$ cat src/rtl/memory_access_unit_pkg.sv
// Shared definitions for the memory-access stage.
// - FSM state encoding (IDLE / WAIT / RESP)
// - err_cause codes reported to the write-back side
// - default data/address widths
// - word-alignment helper used on the byte address from execute
package memory_access_unit_pkg;

  localparam int DEF_DATA_W = 32;
  localparam int DEF_ADDR_W = 16;

  localparam logic [1:0] ST_IDLE = 2'd0;
  localparam logic [1:0] ST_WAIT = 2'd1;
  localparam logic [1:0] ST_RESP = 2'd2;

  typedef enum logic [1:0] {
    ERR_NONE     = 2'd0,
    ERR_MISALIGN = 2'd1,
    ERR_TIMEOUT  = 2'd2
  } err_cause_e;

  function automatic logic word_aligned(input logic [1:0] byte_lsb);
    return (byte_lsb == 2'b00);
  endfunction

endpackage

$ cat src/rtl/memory_access_unit_timeout_counter.sv
// Wait-cycle counter for an outstanding memory request.
// Ports:
//   clk     - clock
//   rst     - synchronous reset, active-low
//   clear   - force the count to zero (used whenever no request is pending)
//   enable  - count one cycle of waiting
//   expired - count has reached TIMEOUT-1
module mem_timeout_counter
  import memory_access_unit_pkg::*;
#(
  parameter int TIMEOUT = 15
) (
  input  logic clk,
  input  logic rst,
  input  logic clear,
  input  logic enable,
  output logic expired
);

  logic [7:0] count_q;
  logic [7:0] count_d;

  assign expired = (count_q == 8'(TIMEOUT - 1));

  // Saturate at the expiry value so the flag stays up until cleared.
  always_comb begin
    count_d = count_q;
    if (clear) begin
      count_d = 8'd0;
    end else if (enable && !expired) begin
      count_d = count_q + 8'd1;
    end
  end

  always_ff @(posedge clk) begin
    if (!rst) begin
      count_q <= 8'd0;
    end else begin
      count_q <= count_d;
    end
  end

endmodule

$ cat src/rtl/memory_access_unit.sv
// Memory-access stage between execute and register write-back.
// Non-memory instructions are forwarded with one cycle of latency; aligned
// loads/stores run a req/ack handshake with data memory; misaligned accesses
// and memory timeouts produce a faulting result packet and a sticky error.
// Ports:
//   clk, rst                  - clock, synchronous active-low reset
//   in_valid / in_ready       - transfer handshake from execute
//   in_isLd/isSt/isWb/isCall  - instruction class and control flags
//   in_aluResult, in_stData   - ALU result (byte address for ld/st), store data
//   in_rd, in_pc              - destination register, instruction PC
//   mem_req/we/addr/wdata     - data-memory request (held stable in WAIT)
//   mem_rdata, mem_ack        - data-memory response
//   out_valid + out_*         - one-cycle result packet to write-back
//   mem_err, err_cause        - sticky fault flag and first fault cause
module memory_access_unit
  import memory_access_unit_pkg::*;
#(
  parameter int DATA_W  = DEF_DATA_W,
  parameter int ADDR_W  = DEF_ADDR_W,
  parameter int TIMEOUT = 15
) (
  input  logic              clk,
  input  logic              rst,
  input  logic              in_valid,
  output logic              in_ready,
  input  logic              in_isLd,
  input  logic              in_isSt,
  input  logic              in_isWb,
  input  logic              in_isCall,
  input  logic [DATA_W-1:0] in_aluResult,
  input  logic [DATA_W-1:0] in_stData,
  input  logic [3:0]        in_rd,
  input  logic [DATA_W-1:0] in_pc,
  output logic              mem_req,
  output logic              mem_we,
  output logic [ADDR_W-1:0] mem_addr,
  output logic [DATA_W-1:0] mem_wdata,
  input  logic [DATA_W-1:0] mem_rdata,
  input  logic              mem_ack,
  output logic              out_valid,
  output logic [DATA_W-1:0] out_aluResult,
  output logic [DATA_W-1:0] out_ldResult,
  output logic [3:0]        out_rd,
  output logic              out_isWb,
  output logic              out_isLd,
  output logic              out_isCall,
  output logic [DATA_W-1:0] out_pc,
  output logic              mem_err,
  output logic [1:0]        err_cause
);

  logic [1:0]        state_q, state_d;
  logic              mem_req_q, mem_req_d;
  logic              mem_we_q, mem_we_d;
  logic [ADDR_W-1:0] mem_addr_q, mem_addr_d;
  logic [DATA_W-1:0] mem_wdata_q, mem_wdata_d;

  // Packet of the memory op in flight; copied to out_* only when it retires
  // so out_* keep showing the previous result while the request is pending.
  logic [DATA_W-1:0] p_alu_q, p_alu_d;
  logic [DATA_W-1:0] p_ld_q, p_ld_d;
  logic [DATA_W-1:0] p_pc_q, p_pc_d;
  logic [3:0]        p_rd_q, p_rd_d;
  logic              p_iswb_q, p_iswb_d;
  logic              p_isld_q, p_isld_d;
  logic              p_iscall_q, p_iscall_d;

  logic              out_valid_q, out_valid_d;
  logic [DATA_W-1:0] out_alu_q, out_alu_d;
  logic [DATA_W-1:0] out_ld_q, out_ld_d;
  logic [DATA_W-1:0] out_pc_q, out_pc_d;
  logic [3:0]        out_rd_q, out_rd_d;
  logic              out_iswb_q, out_iswb_d;
  logic              out_isld_q, out_isld_d;
  logic              out_iscall_q, out_iscall_d;

  logic              err_q, err_d;
  logic [1:0]        cause_q, cause_d;

  logic              expired;
  logic              is_mem;
  logic              aligned;

  mem_timeout_counter #(
    .TIMEOUT(TIMEOUT)
  ) u_timeout (
    .clk    (clk),
    .rst    (rst),
    .clear  (state_q != ST_WAIT),
    .enable (state_q == ST_WAIT),
    .expired(expired)
  );

  assign is_mem  = in_isLd | in_isSt;
  assign aligned = word_aligned(in_aluResult[1:0]);

  always_comb begin
    state_d      = state_q;
    mem_req_d    = mem_req_q;
    mem_we_d     = mem_we_q;
    mem_addr_d   = mem_addr_q;
    mem_wdata_d  = mem_wdata_q;
    p_alu_d      = p_alu_q;
    p_ld_d       = p_ld_q;
    p_pc_d       = p_pc_q;
    p_rd_d       = p_rd_q;
    p_iswb_d     = p_iswb_q;
    p_isld_d     = p_isld_q;
    p_iscall_d   = p_iscall_q;
    out_valid_d  = 1'b0;
    out_alu_d    = out_alu_q;
    out_ld_d     = out_ld_q;
    out_pc_d     = out_pc_q;
    out_rd_d     = out_rd_q;
    out_iswb_d   = out_iswb_q;
    out_isld_d   = out_isld_q;
    out_iscall_d = out_iscall_q;
    err_d        = err_q;
    cause_d      = cause_q;

    case (state_q)
      ST_IDLE: begin
        if (in_valid) begin
          if (!is_mem || !aligned) begin
            // Retire immediately: plain pass-through, or misaligned fault
            // which suppresses write-back and never touches memory.
            out_valid_d  = 1'b1;
            out_alu_d    = in_aluResult;
            out_ld_d     = '0;
            out_pc_d     = in_pc;
            out_rd_d     = in_rd;
            out_iswb_d   = is_mem ? 1'b0 : in_isWb;
            out_isld_d   = in_isLd;
            out_iscall_d = in_isCall;
            if (is_mem) begin
              err_d = 1'b1;
              if (cause_q == ERR_NONE) cause_d = ERR_MISALIGN;
            end
          end else begin
            p_alu_d     = in_aluResult;
            p_ld_d      = '0;
            p_pc_d      = in_pc;
            p_rd_d      = in_rd;
            p_iswb_d    = in_isWb;
            p_isld_d    = in_isLd;
            p_iscall_d  = in_isCall;
            mem_req_d   = 1'b1;
            // Load+store together is treated as a load.
            mem_we_d    = in_isSt & ~in_isLd;
            mem_addr_d  = in_aluResult[ADDR_W+1:2];
            mem_wdata_d = in_stData;
            state_d     = ST_WAIT;
          end
        end
      end

      ST_WAIT: begin
        // Ack is checked first so an ack on the expiry cycle is not a fault.
        if (mem_ack) begin
          p_ld_d    = p_isld_q ? mem_rdata : '0;
          mem_req_d = 1'b0;
          state_d   = ST_RESP;
        end else if (expired) begin
          p_ld_d    = '0;
          p_iswb_d  = 1'b0;
          mem_req_d = 1'b0;
          err_d     = 1'b1;
          if (cause_q == ERR_NONE) cause_d = ERR_TIMEOUT;
          state_d   = ST_RESP;
        end
      end

      ST_RESP: begin
        out_valid_d  = 1'b1;
        out_alu_d    = p_alu_q;
        out_ld_d     = p_ld_q;
        out_pc_d     = p_pc_q;
        out_rd_d     = p_rd_q;
        out_iswb_d   = p_iswb_q;
        out_isld_d   = p_isld_q;
        out_iscall_d = p_iscall_q;
        state_d      = ST_IDLE;
      end

      default: begin
        state_d   = ST_IDLE;
        mem_req_d = 1'b0;
      end
    endcase
  end

  always_ff @(posedge clk) begin
    if (!rst) begin
      state_q      <= ST_IDLE;
      mem_req_q    <= 1'b0;
      mem_we_q     <= 1'b0;
      mem_addr_q   <= '0;
      mem_wdata_q  <= '0;
      p_alu_q      <= '0;
      p_ld_q       <= '0;
      p_pc_q       <= '0;
      p_rd_q       <= '0;
      p_iswb_q     <= 1'b0;
      p_isld_q     <= 1'b0;
      p_iscall_q   <= 1'b0;
      out_valid_q  <= 1'b0;
      out_alu_q    <= '0;
      out_ld_q     <= '0;
      out_pc_q     <= '0;
      out_rd_q     <= '0;
      out_iswb_q   <= 1'b0;
      out_isld_q   <= 1'b0;
      out_iscall_q <= 1'b0;
      err_q        <= 1'b0;
      cause_q      <= ERR_NONE;
    end else begin
      state_q      <= state_d;
      mem_req_q    <= mem_req_d;
      mem_we_q     <= mem_we_d;
      mem_addr_q   <= mem_addr_d;
      mem_wdata_q  <= mem_wdata_d;
      p_alu_q      <= p_alu_d;
      p_ld_q       <= p_ld_d;
      p_pc_q       <= p_pc_d;
      p_rd_q       <= p_rd_d;
      p_iswb_q     <= p_iswb_d;
      p_isld_q     <= p_isld_d;
      p_iscall_q   <= p_iscall_d;
      out_valid_q  <= out_valid_d;
      out_alu_q    <= out_alu_d;
      out_ld_q     <= out_ld_d;
      out_pc_q     <= out_pc_d;
      out_rd_q     <= out_rd_d;
      out_iswb_q   <= out_iswb_d;
      out_isld_q   <= out_isld_d;
      out_iscall_q <= out_iscall_d;
      err_q        <= err_d;
      cause_q      <= cause_d;
    end
  end

  assign in_ready      = (state_q == ST_IDLE);
  assign mem_req       = mem_req_q;
  assign mem_we        = mem_we_q;
  assign mem_addr      = mem_addr_q;
  assign mem_wdata     = mem_wdata_q;
  assign out_valid     = out_valid_q;
  assign out_aluResult = out_alu_q;
  assign out_ldResult  = out_ld_q;
  assign out_pc        = out_pc_q;
  assign out_rd        = out_rd_q;
  assign out_isWb      = out_iswb_q;
  assign out_isLd      = out_isld_q;
  assign out_isCall    = out_iscall_q;
  assign mem_err       = err_q;
  assign err_cause     = cause_q;

endmodule

$ cat config.mk
export PLATFORM = ihp-sg13g2
export DESIGN_NAME = memory_access_unit
export DESIGN_NICKNAME = d
export VERILOG_FILES = /design/src/rtl/memory_access_unit_pkg.sv /design/src/rtl/memory_access_unit_timeout_counter.sv /design/src/rtl/memory_access_unit.sv
export SDC_FILE = /design/constraint.sdc
export NUM_CORES = 1
export LEC_CHECK = 0
export ABC_CLOCK_PERIOD_IN_PS = 1200
export BUFFER_PORTS_ARGS = -buffer_cell sg13g2_buf_2
export CELL_PAD_IN_SITES_DETAIL_PLACEMENT = 0
export CELL_PAD_IN_SITES_GLOBAL_PLACEMENT = 2
export CORE_AREA = 22 22 269 272
export CTS_BUF_LIST = sg13g2_buf_8
export CTS_CLUSTER_DIAMETER = 100
export CTS_CLUSTER_SIZE = 6
export DETAILED_ROUTE_END_ITERATION = 7
export DIE_AREA = 0 0 291 294
export HOLD_SLACK_MARGIN = 0.15
export PLACE_DENSITY = 0.86
export SLEW_MARGIN = 10
export SYNTH_ARGS = -nofsm -noshare
export SYNTH_HDL_FRONTEND = slang
export SYNTH_HIERARCHICAL = 1
export SYNTH_SLANG_ARGS = --single-unit
$ cat constraint.sdc
create_clock -name clk -period 1.2 [get_ports clk]
set_clock_uncertainty 0.05 [all_clocks]
set_input_delay 0.3 -clock clk [delete_from_list [all_inputs] [get_ports clk]]
set_output_delay 0.3 -clock clk [all_outputs]
set_load 0.02 [all_outputs]
$ cat ihp-sg13g2_excerpts/config.mk
# Excerpt of ihp-sg13g2/config.mk
# The design's config.mk overrides what is set with ?=.
export DONT_USE_CELLS += \
sg13g2_lgcp_1 \
sg13g2_sighold \
sg13g2_slgcp_1 \
sg13g2_dfrbp_2
export MIN_ROUTING_LAYER    ?= Metal2
export MAX_ROUTING_LAYER    ?= Metal5
$ cat ihp-sg13g2_excerpts/tech.lef
# Excerpt of ihp-sg13g2/lef/sg13g2_tech.lef
LAYER Metal2
  TYPE ROUTING ;
  DIRECTION VERTICAL ;
  PITCH 0.48 ;
  WIDTH 0.20 ;
END Metal2
LAYER Metal3
  TYPE ROUTING ;
  DIRECTION HORIZONTAL ;
  PITCH 0.42 ;
  WIDTH 0.20 ;
END Metal3
LAYER Metal4
  TYPE ROUTING ;
  DIRECTION VERTICAL ;
  PITCH 0.48 ;
  WIDTH 0.20 ;
END Metal4
LAYER Metal5
  TYPE ROUTING ;
  DIRECTION HORIZONTAL ;
  PITCH 0.42 ;
  WIDTH 0.20 ;
END Metal5
# Excerpt of ihp-sg13g2/lef/sg13g2_stdcell.lef
SITE CoreSite
  CLASS CORE ;
  SIZE 0.48 BY 3.78 ;
END CoreSite
$ cat ihp-sg13g2_excerpts/setRC.tcl
# Excerpt of ihp-sg13g2/setRC.tcl
# kohm/um and pF/um, for estimates until the routed wires are extracted.
set_layer_rc -layer Metal2 -resistance 2.53519E-03 -capacitance 1.69121E-04
set_layer_rc -layer Metal3 -resistance 1.54329E-03 -capacitance 1.82832E-04
set_layer_rc -layer Metal4 -resistance 6.31424E-04 -capacitance 1.66454E-04
set_layer_rc -layer Metal5 -resistance 6.84051E-04 -capacitance 8.57431E-05
set_wire_rc -signal -resistance 2.07259E-03 -capacitance 1.73072E-04
set_wire_rc -clock -resistance 2.48603E-03 -capacitance 1.44812E-04
$ cat ihp-sg13g2_excerpts/cells.lib
/* An excerpt, not the whole library; the values are those that the flow read. It holds, for a
   selection of cell families, the type with the most instances after synthesis. It also covers part
   of the worst setup path after layout. Delay tables are given for some arcs of that path, cut to
   the rows and columns near its slews and loads. Other cells, attributes and tables are omitted. */
/* ihp-sg13g2/lib/sg13g2_stdcell_typ_1p20V_25C.lib */
library (sg13g2_stdcell_typ_1p20V_25C) {
  delay_model : table_lookup;
  capacitive_load_unit (1,pf);
  leakage_power_unit : "1pW";
  time_unit : "1ns";
  voltage_unit : "1V";
  nom_temperature : 25;
  nom_voltage : 1.2;
  operating_conditions (sg13g2_stdcell_typ_1p20V_25C) {
    process : 1;
    temperature : 25;
    voltage : 1.2;
  }
  lu_table_template (TIMING_DELAY_7x7ds1) {
    variable_1 : input_net_transition;
    variable_2 : total_output_net_capacitance;
  }
  cell (sg13g2_a21oi_1) {
    area : 9.072;
    cell_leakage_power : 114.477;
    pin (Y) {
      direction : "output";
      function : "!((A1*A2)+B1)";
    }
    pin (A1) {
      direction : "input";
      capacitance : 0.00301392;
      rise_capacitance : 0.00298592;
      fall_capacitance : 0.00304192;
    }
    pin (A2) {
      direction : "input";
      capacitance : 0.00304949;
      rise_capacitance : 0.00309582;
      fall_capacitance : 0.00300316;
    }
    pin (B1) {
      direction : "input";
      capacitance : 0.00287829;
      rise_capacitance : 0.0029488;
      fall_capacitance : 0.00280779;
    }
  }
  cell (sg13g2_buf_1) {
    area : 7.2576;
    pin (X) {
      direction : "output";
      function : "A";
      timing () {
        related_pin : "A";
        timing_sense : positive_unate;
        timing_type : combinational;
        cell_rise (TIMING_DELAY_7x7ds1) {
          index_1 ("0.0186, 0.0966");
          index_2 ("0.001, 0.0234, 0.039");
          values ( \
            "0.0497009, 0.115315, 0.158891", \
            "0.0829743, 0.149228, 0.192875" \
          );
        }
      }
    }
    pin (A) {
      direction : "input";
      capacitance : 0.00226339;
      rise_capacitance : 0.00229273;
      fall_capacitance : 0.00223405;
    }
  }
  cell (sg13g2_dfrbpq_1) {
    area : 48.9888;
    cell_leakage_power : 510.516;
    pin (Q) {
      direction : "output";
      function : "IQ";
    }
    pin (CLK) {
      direction : "input";
      capacitance : 0.00276968;
      rise_capacitance : 0.00296935;
      fall_capacitance : 0.00253673;
    }
    pin (D) {
      direction : "input";
      capacitance : 0.00141962;
      rise_capacitance : 0.00140953;
      fall_capacitance : 0.00142972;
    }
    pin (RESET_B) {
      direction : "input";
      capacitance : 0.00508666;
      rise_capacitance : 0.00509659;
      fall_capacitance : 0.00507838;
    }
    ff (IQ,IQN) {
      clear : "RESET_B'";
      clocked_on : "CLK";
      next_state : "D";
    }
  }
  cell (sg13g2_nand2_1) {
    area : 7.2576;
    cell_leakage_power : 81.2456;
    pin (Y) {
      direction : "output";
      function : "!(A*B)";
    }
    pin (A) {
      direction : "input";
      capacitance : 0.00288593;
      rise_capacitance : 0.00292764;
      fall_capacitance : 0.00284422;
    }
    pin (B) {
      direction : "input";
      capacitance : 0.00297812;
      rise_capacitance : 0.00309603;
      fall_capacitance : 0.0028602;
    }
  }
  cell (sg13g2_nand3_1) {
    area : 9.072;
    pin (Y) {
      direction : "output";
      function : "!(A*B*C)";
      timing () {
        related_pin : "A";
        timing_sense : negative_unate;
        timing_type : combinational;
        cell_rise (TIMING_DELAY_7x7ds1) {
          index_1 ("0.0186, 0.0966");
          index_2 ("0.001, 0.0234, 0.039");
          values ( \
            "0.0256186, 0.0893872, 0.132626", \
            "0.0492942, 0.132368, 0.176997" \
          );
        }
      }
    }
    pin (A) {
      direction : "input";
      capacitance : 0.00287977;
      rise_capacitance : 0.00291574;
      fall_capacitance : 0.0028438;
    }
    pin (B) {
      direction : "input";
      capacitance : 0.00300949;
      rise_capacitance : 0.00311491;
      fall_capacitance : 0.00290407;
    }
    pin (C) {
      direction : "input";
      capacitance : 0.00297917;
      rise_capacitance : 0.00310025;
      fall_capacitance : 0.00285809;
    }
  }
  cell (sg13g2_nor3_1) {
    area : 9.072;
    cell_leakage_power : 95.0841;
    pin (Y) {
      direction : "output";
      function : "!(A+B+C)";
    }
    pin (A) {
      direction : "input";
      capacitance : 0.00301098;
      rise_capacitance : 0.00297013;
      fall_capacitance : 0.00305182;
    }
    pin (B) {
      direction : "input";
      capacitance : 0.00302226;
      rise_capacitance : 0.00301265;
      fall_capacitance : 0.00303188;
    }
    pin (C) {
      direction : "input";
      capacitance : 0.00289876;
      rise_capacitance : 0.00297618;
      fall_capacitance : 0.00282134;
    }
  }
  cell (sg13g2_nor4_2) {
    area : 21.7728;
    pin (Y) {
      direction : "output";
      function : "!(A+B+C+D)";
      timing () {
        related_pin : "A";
        timing_sense : negative_unate;
        timing_type : combinational;
        cell_rise (TIMING_DELAY_7x7ds1) {
          index_1 ("0.0186, 0.0966, 0.174");
          index_2 ("0.001, 0.0468, 0.078");
          values ( \
            "0.111204, 0.386114, 0.570494", \
            "0.13666, 0.41212, 0.597162", \
            "0.153314, 0.431654, 0.616906" \
          );
        }
      }
    }
    pin (A) {
      direction : "input";
      capacitance : 0.00575888;
      rise_capacitance : 0.00569235;
      fall_capacitance : 0.0058254;
    }
    pin (B) {
      direction : "input";
      capacitance : 0.00571716;
      rise_capacitance : 0.00569981;
      fall_capacitance : 0.0057345;
    }
    pin (C) {
      direction : "input";
      capacitance : 0.00567206;
      rise_capacitance : 0.00570015;
      fall_capacitance : 0.00564397;
    }
    pin (D) {
      direction : "input";
      capacitance : 0.00553397;
      rise_capacitance : 0.00571868;
      fall_capacitance : 0.00534926;
    }
  }
  cell (sg13g2_o21ai_1) {
    area : 9.072;
    pin (Y) {
      direction : "output";
      function : "!((A1+A2)*B1)";
      timing () {
        related_pin : "A2";
        timing_sense : negative_unate;
        timing_type : combinational;
        cell_fall (TIMING_DELAY_7x7ds1) {
          index_1 ("0.0186, 0.0966");
          index_2 ("0.001, 0.0234");
          values ( \
            "0.0393224, 0.133673", \
            "0.0625656, 0.168741" \
          );
        }
      }
    }
    pin (A1) {
      direction : "input";
      capacitance : 0.00337155;
      rise_capacitance : 0.00346418;
      fall_capacitance : 0.00327892;
    }
    pin (A2) {
      direction : "input";
      capacitance : 0.0033406;
      rise_capacitance : 0.00352754;
      fall_capacitance : 0.00315366;
    }
    pin (B1) {
      direction : "input";
      capacitance : 0.00320963;
      rise_capacitance : 0.00329962;
      fall_capacitance : 0.00311964;
    }
  }
}
Word level (Yosys, flattened, before mapping)
Index checks and enable logic that the tools add are counted.
{"block": "classes", "n_eq_ne": 13, "muxes": 59, "n_reduce_logical": 19, "add_sub_neg": 1, "n_bitwise": 6}
{"operator": "$mux W32", "count": 11}
{"operator": "$pmux W32 S2", "count": 4}
{"operator": "$mux W2", "count": 11}
{"operator": "$mux W1", "count": 21}
{"operator": "$pmux W1 S2", "count": 6}
{"operator": "$ne A2 B2 Y1 const B", "count": 5}
{"operator": "$reduce_and A3 Y1", "count": 3}
{"operator": "$add A8 B1 Y8 const B", "count": 1}
{"operator": "$eq A8 B4 Y1 const B", "count": 1}
{"operator": "$mux W4", "count": 2}
{"operator": "$ne A2 B1 Y1 const B", "count": 4}
{"operator": "$pmux W2 S2", "count": 2}
{"operator": "$pmux W4 S2", "count": 1}
{"operator": "$reduce_and A4 Y1", "count": 2}
{"operator": "$reduce_and A8 Y1", "count": 1}
{"operator": "$logic_not A2 Y1", "count": 3}
{"operator": "$reduce_and A6 Y1", "count": 1}
{"operator": "$reduce_and A5 Y1", "count": 1}
{"operator": "$not A1 Y1", "count": 4}
{"operator": "$reduce_bool A2 Y1", "count": 2}
{"operator": "$logic_not A1 Y1", "count": 3}
{"operator": "$ne A3 B3 Y1 const B", "count": 1}
{"operator": "$pmux W1 S3", "count": 1}
{"operator": "$eq A2 B1 Y1 const B", "count": 1}
{"operator": "other kinds (6)", "count": 6}
{"block": "word_totals", "input_bits": 140, "regBits": 270, "elab_cells": 121}

Longest topological paths before layout
{"block": "logic_depth", "word_depth": 6, "mapped_depth": 8, "depth_no_buf": 7}

Hierarchy
The synthesis kept the hierarchy.
{"mod": "memory_access_unit", "area_each_um2": 20368.3, "instances": 1, "cells_per_inst": 1199}
{"mod": "mem_timeout_counter", "area_each_um2": 769.3, "instances": 1, "cells_per_inst": 45}

Worst setup path before layout
OpenSTA, ideal clock, no wires.
{"block": "synth_path", "kind": "input -> register", "from": "input in_isLd", "to": "register out_alu_q[31], in the netlist out_aluResult[31]", "path_stages": 8, "setup_ns": 0.123, "arrival_ns": 0.968, "slack_ns": 0.059, "cell_sequence": "or2_1 -> buf_2 -> a21o_1 -> buf_2 -> buf_8 -> buf_4 -> nor3_1 -> nor3_1"}
{"block": "synth_via", "elab_chain_cells": 5}
{"item": "start, declared", "line_no": "memory_access_unit.sv:26", "text": "input logic in_isLd,"}
{"item": "$or A1 B1 Y1", "line_no": "memory_access_unit.sv:94", "text": "assign is_mem = in_isLd | in_isSt;"}
{"item": "$logic_not A1 Y1", "line_no": "memory_access_unit.sv:124", "text": "if (!is_mem || !aligned) begin"}
{"item": "$logic_or A1 B1 Y1", "line_no": "memory_access_unit.sv:124"}
{"item": "$ne A2 B1 Y1 (no line)"}
{"item": "$reduce_and A3 Y1 (no line)"}
{"item": "end signal, assigned", "line_no": "memory_access_unit.sv:230", "text": "out_alu_q <= out_alu_d;"}
{"item": "end, declared", "line_no": "memory_access_unit.sv:69", "text": "logic [DATA_W-1:0] out_alu_q, out_alu_d;"}
Every way passes these cells.
A chain may end at the register's enable or synchronous reset.

Worst setup path after layout
{"block": "layout_path", "from": "register u_timeout.count_q[6]", "to": "register p_ld_q[9]"}
{"block": "layout_via", "elab_chain_cells": 3}
{"item": "start, declared", "line_no": "memory_access_unit_timeout_counter.sv:20", "text": "logic [7:0] count_q;"}
{"item": "start signal, assigned", "line_no": "memory_access_unit_timeout_counter.sv:39", "text": "count_q <= count_d;"}
{"item": "$eq A8 B4 Y1", "line_no": "memory_access_unit_timeout_counter.sv:23", "text": "assign expired = (count_q == 8'(TIMEOUT - 1));"}
{"item": "net expired", "line_no": "memory_access_unit.sv:80", "text": "logic expired;"}
{"item": "$ne A3 B3 Y1 (no line)"}
{"item": "$reduce_and A4 Y1 (no line)"}
{"item": "end signal, assigned", "line_no": "memory_access_unit.sv:223", "text": "p_ld_q <= p_ld_d;"}
{"item": "end, declared", "line_no": "memory_access_unit.sv:61", "text": "logic [DATA_W-1:0] p_ld_q, p_ld_d;"}
The timed path passes the listed nets, and every way through them passes these cells.

The excerpt's cells in the synthesized netlist
{"cell": "nand2_1", "count": 270, "total_area_um2": 1959.6}
{"cell": "dfrbpq_1", "count": 254, "total_area_um2": 12443.2}
{"cell": "nor3_1", "count": 213, "total_area_um2": 1932.3}
{"cell": "a21oi_1", "count": 144, "total_area_um2": 1306.4}
{"cell": "o21ai_1", "count": 107, "total_area_um2": 970.7}
{"cell": "buf_1", "count": 52, "total_area_um2": 377.4}
{"cell": "nand3_1", "count": 39, "total_area_um2": 353.8}
{"cell": "types not in the excerpt (23)", "count": 165, "total_area_um2": 1794.3}
{"cell": "total", "count": 1244, "total_area_um2": 21137.6}

Cell delays on the worst setup path of the routed design
With extracted wires. A load is pins plus wire; the timer also models wire resistance, so a delay can differ from the table's value at that load.
{"block": "layout_path_start", "kind": "register -> register", "launch_clock_arrival_ns": 0.2841}
{"cell": "dfrbpq_1", "pins": "CLK -> Q", "edge_in_out": "rise -> fall", "input_wire_delay_ns": 0.0000, "input_transition_ns": 0.0286, "fanout": 2, "load_cap_pF": 0.0122, "arc_delay_ns": 0.1864}
{"cell": "nor4_2", "pins": "A -> Y", "edge_in_out": "fall -> rise", "input_wire_delay_ns": 0.0002, "input_transition_ns": 0.0457, "fanout": 2, "load_cap_pF": 0.0090, "arc_delay_ns": 0.1681}
{"cell": "nand2_1", "pins": "B -> Y", "edge_in_out": "rise -> fall", "input_wire_delay_ns": 0.0001, "input_transition_ns": 0.1352, "fanout": 1, "load_cap_pF": 0.0063, "arc_delay_ns": 0.0938}
{"cell": "nor2_2", "pins": "B -> Y", "edge_in_out": "fall -> rise", "input_wire_delay_ns": 0.0001, "input_transition_ns": 0.0585, "fanout": 2, "load_cap_pF": 0.0094, "arc_delay_ns": 0.0697}
{"cell": "o21ai_1", "pins": "A2 -> Y", "edge_in_out": "rise -> fall", "input_wire_delay_ns": 0.0001, "input_transition_ns": 0.0619, "fanout": 2, "load_cap_pF": 0.0061, "arc_delay_ns": 0.0750}
{"cell": "nand3_1", "pins": "A -> Y", "edge_in_out": "fall -> rise", "input_wire_delay_ns": 0.0000, "input_transition_ns": 0.0552, "fanout": 1, "load_cap_pF": 0.0064, "arc_delay_ns": 0.0542}
{"cell": "buf_4", "pins": "A -> X", "edge_in_out": "rise -> rise", "input_wire_delay_ns": 0.0001, "input_transition_ns": 0.0477, "fanout": 3, "load_cap_pF": 0.0465, "arc_delay_ns": 0.1230}
{"cell": "buf_1", "pins": "A -> X", "edge_in_out": "rise -> rise", "input_wire_delay_ns": 0.0012, "input_transition_ns": 0.0615, "fanout": 1, "load_cap_pF": 0.0066, "arc_delay_ns": 0.0845}
{"cell": "buf_1", "pins": "A -> X", "edge_in_out": "rise -> rise", "input_wire_delay_ns": 0.0001, "input_transition_ns": 0.0372, "fanout": 2, "load_cap_pF": 0.0104, "arc_delay_ns": 0.0852}
{"cell": "o21ai_1", "pins": "A2 -> Y", "edge_in_out": "rise -> fall", "input_wire_delay_ns": 0.0001, "input_transition_ns": 0.0512, "fanout": 1, "load_cap_pF": 0.0041, "arc_delay_ns": 0.0627}
{"block": "layout_capture", "arrival_ns": 1.2887, "t_required_ns": 1.3175, "slack_ns": 0.0288}

==> summary.md <==
| Metric | Value |
|---|---|
| VDD IR max | `0.00916 V` |
| FMAX | `854 MHz` |
| CP arrival | `1.29 ns` |
| Core area | `0.0606 mm^2` |
| Maxcap violations | `0` |
| CTS root buffer | `buf_8` |
| Final core utilization | `50.6%` |
| Initial Util | `34.9%` |
| Tapcell Cnt | `0` |
| Layout area overhead | `45.1%` |
| Port bufs | `a little under 300` |
| Layout cell share with drive strength beyond 1 | `between 20% and 30%` |
| Flops & latches, synth | `254` |
| Detailed Place HPWL | `41.7 mm` |
| Vias in the first global route | `11511` |
| Worst r2r path cells | `9` |
| Vias post-DR | `between 10000 and 15000` |
| Reg-to-reg setup timing slack | `~0.029 ns` |
| Max FO, Critical Path | `3` |
| CTS Buffer Depth | `3` |
| Max transition margin | `91.9%` |
| Max-fanout violation count | `0` |
| PwrDens | `638 mW/mm^2` |
| Die Height | `294 um` |
| CP max stage delay | `between 0.15 and 0.2 ns` |
| CTS HTree Levels | `3` |
| Largest cells by area after synthesis | `dfrbpq_1 59%, nand2_1 9.3%, nor3_1 9.1%` |
| Die area | `~0.086 mm^2` |
| Io pins | `298` |
| Gpl congestion | `0.585` |
| Setup violations, final | `0` |
| Post-DRT Antenna Nets | `0` |
| Max-slew violation count | `0` |
| Share of the synthesized area in the top cell type | `58.9%` |
| Mapped Avg Cell Area | `17.0 um^2` |
| Crit path capture type | `register` |
| Unrepaired setup endpoints after global routing | `yes` |
| Metal4 wire length | `around 600 um` |
| Crit-path cells | `nor4_2 > nand2_1 > nor2_2 > o21ai_1 > nand3_1 > buf_4 > buf_1 > buf_1 > o21ai_1` |
| Total grt overflow | `0` |
| Startpoint Class | `register` |
| Required @ worst endpoint | `1.32 ns` |
| Status | `finished, final reports clean` |
| Nets | `between 2000 and 2500` |
| Sequential share of the synthesized area | `58.9%` |
| CTS tree | `built` |
| Width of the die | `291 um` |
| Post-DP Area | `0.0270 mm^2` |
| Crit share post-route | `~98%` |
| Slowest-stage cell, CP | `dfrbpq_1` |
| Routed WL | `53.2 mm` |
| Total CTS buffers | `52` |
| Initial DRC count | `448` |
| Final hold vios | `0` |
| Post-synth cell types | `30` |
| Lkg Pwr | `2080 nW` |
| Clock insertion delay at the later pin of the skew report | `0.29 ns` |
| Global-route wire length before repair | `around 80 mm` |
| Min-Delay Path Class | `primary input to register` |
| Slew @ Worst Pin | `0.204 ns` |
| Filler Cell Count | `3486` |
| Design area | `0.0307 mm^2` |
| Largest net degree at the start of global routing | `9` |
| Initial antenna violation count | `0` |
| Worst-path clk slew | `~0.03 ns` |
| Synthesized instance count | `between 1000 and 1500` |
| DRC | `0` |
| Hold Crit Depth | `3` |
| Main synth FF type | `dfrbpq_1` |
| First-pass iteration count of the detailed router | `5` |
| Area leader, netlist | `dfrbpq_1` |
| Clock sinks | `254` |
| Metal2 wire length | `27.7 mm` |
| DR WL Metal3 | `24.9 mm` |
| Num rows | `65` |
| Routed wire per std cell | `25.5 um` |
| Via density per instance | `5.17` |
| Netlist area before placement | `approximately 0.021 mm^2` |
| Yosys warning total | `4` |
| Crit path time final | `~1.2 ns` |
| All-Layer GR Usage | `8.09%` |
| Number of diodes | `0` |
| Critical path type | `register to register` |
-- area by class of cell --
class                           instances  area (um^2)  share of cell area, %
Sequential cell                       254        12400                   40.6
Timing Repair Buffer                  653         7690                   25.1
Multi-Input combinational cell        826         7120                   23.2
Tie cell                              254         1840                   6.01
Clock buffer                           57         1340                   4.38
Inverter                               38          209                  0.680
Clock inverter                          2         14.5                 0.0473
-- cell usage after synthesis (all sizes together), types with 2 or more instances --
library cell and number:
and2 5, inv 38, or3 2, nand3 39, nand2 270, a21oi 144
nand4 2, mux2 2, a21o 3, tiehi 2, dfrbpq 254, nor3 213
and4 3, nand2b 7, buf 124, xor2 2, a22oi 3, o21ai 107
nor2 18
-- placed cells by master, fill, tap and decap left out, types with 3 or more instances in the layout --
cell | synthesis | layout
buf_1 | 52 | 103
buf_8 | 15 | 96
buf_16 | 1 | 8
o21ai_1 | 107 | 107
nand2_1 | 270 | 269
inv_2 | 0 | 3
nor2_1 | 15 | 13
tiehi | 2 | 254
inv_1 | 38 | 37
buf_2 | 34 | 345
dfrbpq_1 | 254 | 252
a21oi_2 | 0 | 3
dlygate4sd3_1 | 0 | 131
buf_4 | 22 | 27
nand2b_1 | 7 | 6
a22oi_1 | 3 | 3
a21oi_1 | 144 | 141
nand3_1 | 39 | 39
nor2_2 | 3 | 5
and2_1 | 5 | 5
nor3_1 | 213 | 212
-- worst paths after layout --
| path | from | to |
|---|---|---|
| setup / recovery | u_timeout/count_q[6] | p_ld_q[9] |
| hold / removal | in_isWb | p_iswb_q |
| hold reg to reg | p_ld_q[10] | out_ldResult[10] |
| setup reg to reg | u_timeout/count_q[6] | p_ld_q[9] |
-- kinds of logic after synthesis --
kind of cell           Yosys count  share of synthesized area, %
buffers and inverters          162                          7.62
XOR/XNOR                         3                         0.206
flip-flops                     254                          58.9
AND/OR/NAND/NOR                564                          22.0
other                            2                        0.0687
multiplexers                     2                         0.172
AO/OA/AOI/OAI                  257                          11.1
-- state kept, by name, indices dropped and copies added (netlist names), 2 cells and up --
name	count
err_cause	2
mem_addr	15
mem_wdata	32
out_aluResult	32
out_ldResult	32
out_pc	32
out_rd	4
p_alu_q	17
p_ld_q	32
p_pc_q	32
p_rd_q	4
state_q	2
u_timeout/count_q	8
-- through the flow --
stage | hold slack, ns | power (mW) | TNS, ns | setup slack, ns | instances
2_1_floorplan | 0.206 | 12.8 | 0 | 0.0594 | 1496
3_3_place_gp | 0.226 | 13.5 | -38.80 | -0.230 | 1885
3_5_place_dp | 0.230 | 13.6 | -45.21 | -0.357 | 1886
4_1_cts | 0.167 | 19.7 | 0 | 0.00107 | 2076
5_1_grt | 0.163 | 20.2 | -0.496 | -0.0477 | 2084
6_report | 0.202 | 19.6 | 0 | 0.0288 | 2084
-- critical path: cells and delay by family (launching register included) --
kind	cells	cell delay, ns
compound gates	2	0.14
buf+inv	3	0.29
flops	1	0.19
simple gates	4	0.38
-- where the power goes --
part	switching, mW	total, mW	internal (mW)
clock network	2.32	5.81	3.49
registers	0.112	12.0	11.8
logic	0.901	1.80	0.900
total	3.34	19.6	16.2
-- timing repair --
action                     in CTS  in global routing
pin swaps                       2                  3
hold endpoints to repair      131                  0
resized for setup               7                 20
setup endpoints to repair      52                 90
setup buffers                   0                  8
hold buffers                  131                  0
-- routing by layer --
layer / up-vias / GRT usage [%] / part of all wire (%)
Metal1: 5834 / - / -
Metal2: 4832 / 19.1 / 52
Metal3: 113 / 13.7 / 47
Metal4: 0 / 0 / 1.1
Metal5: - / 0 / 0
No activity file was read; power rests on OpenSTA's default activity.
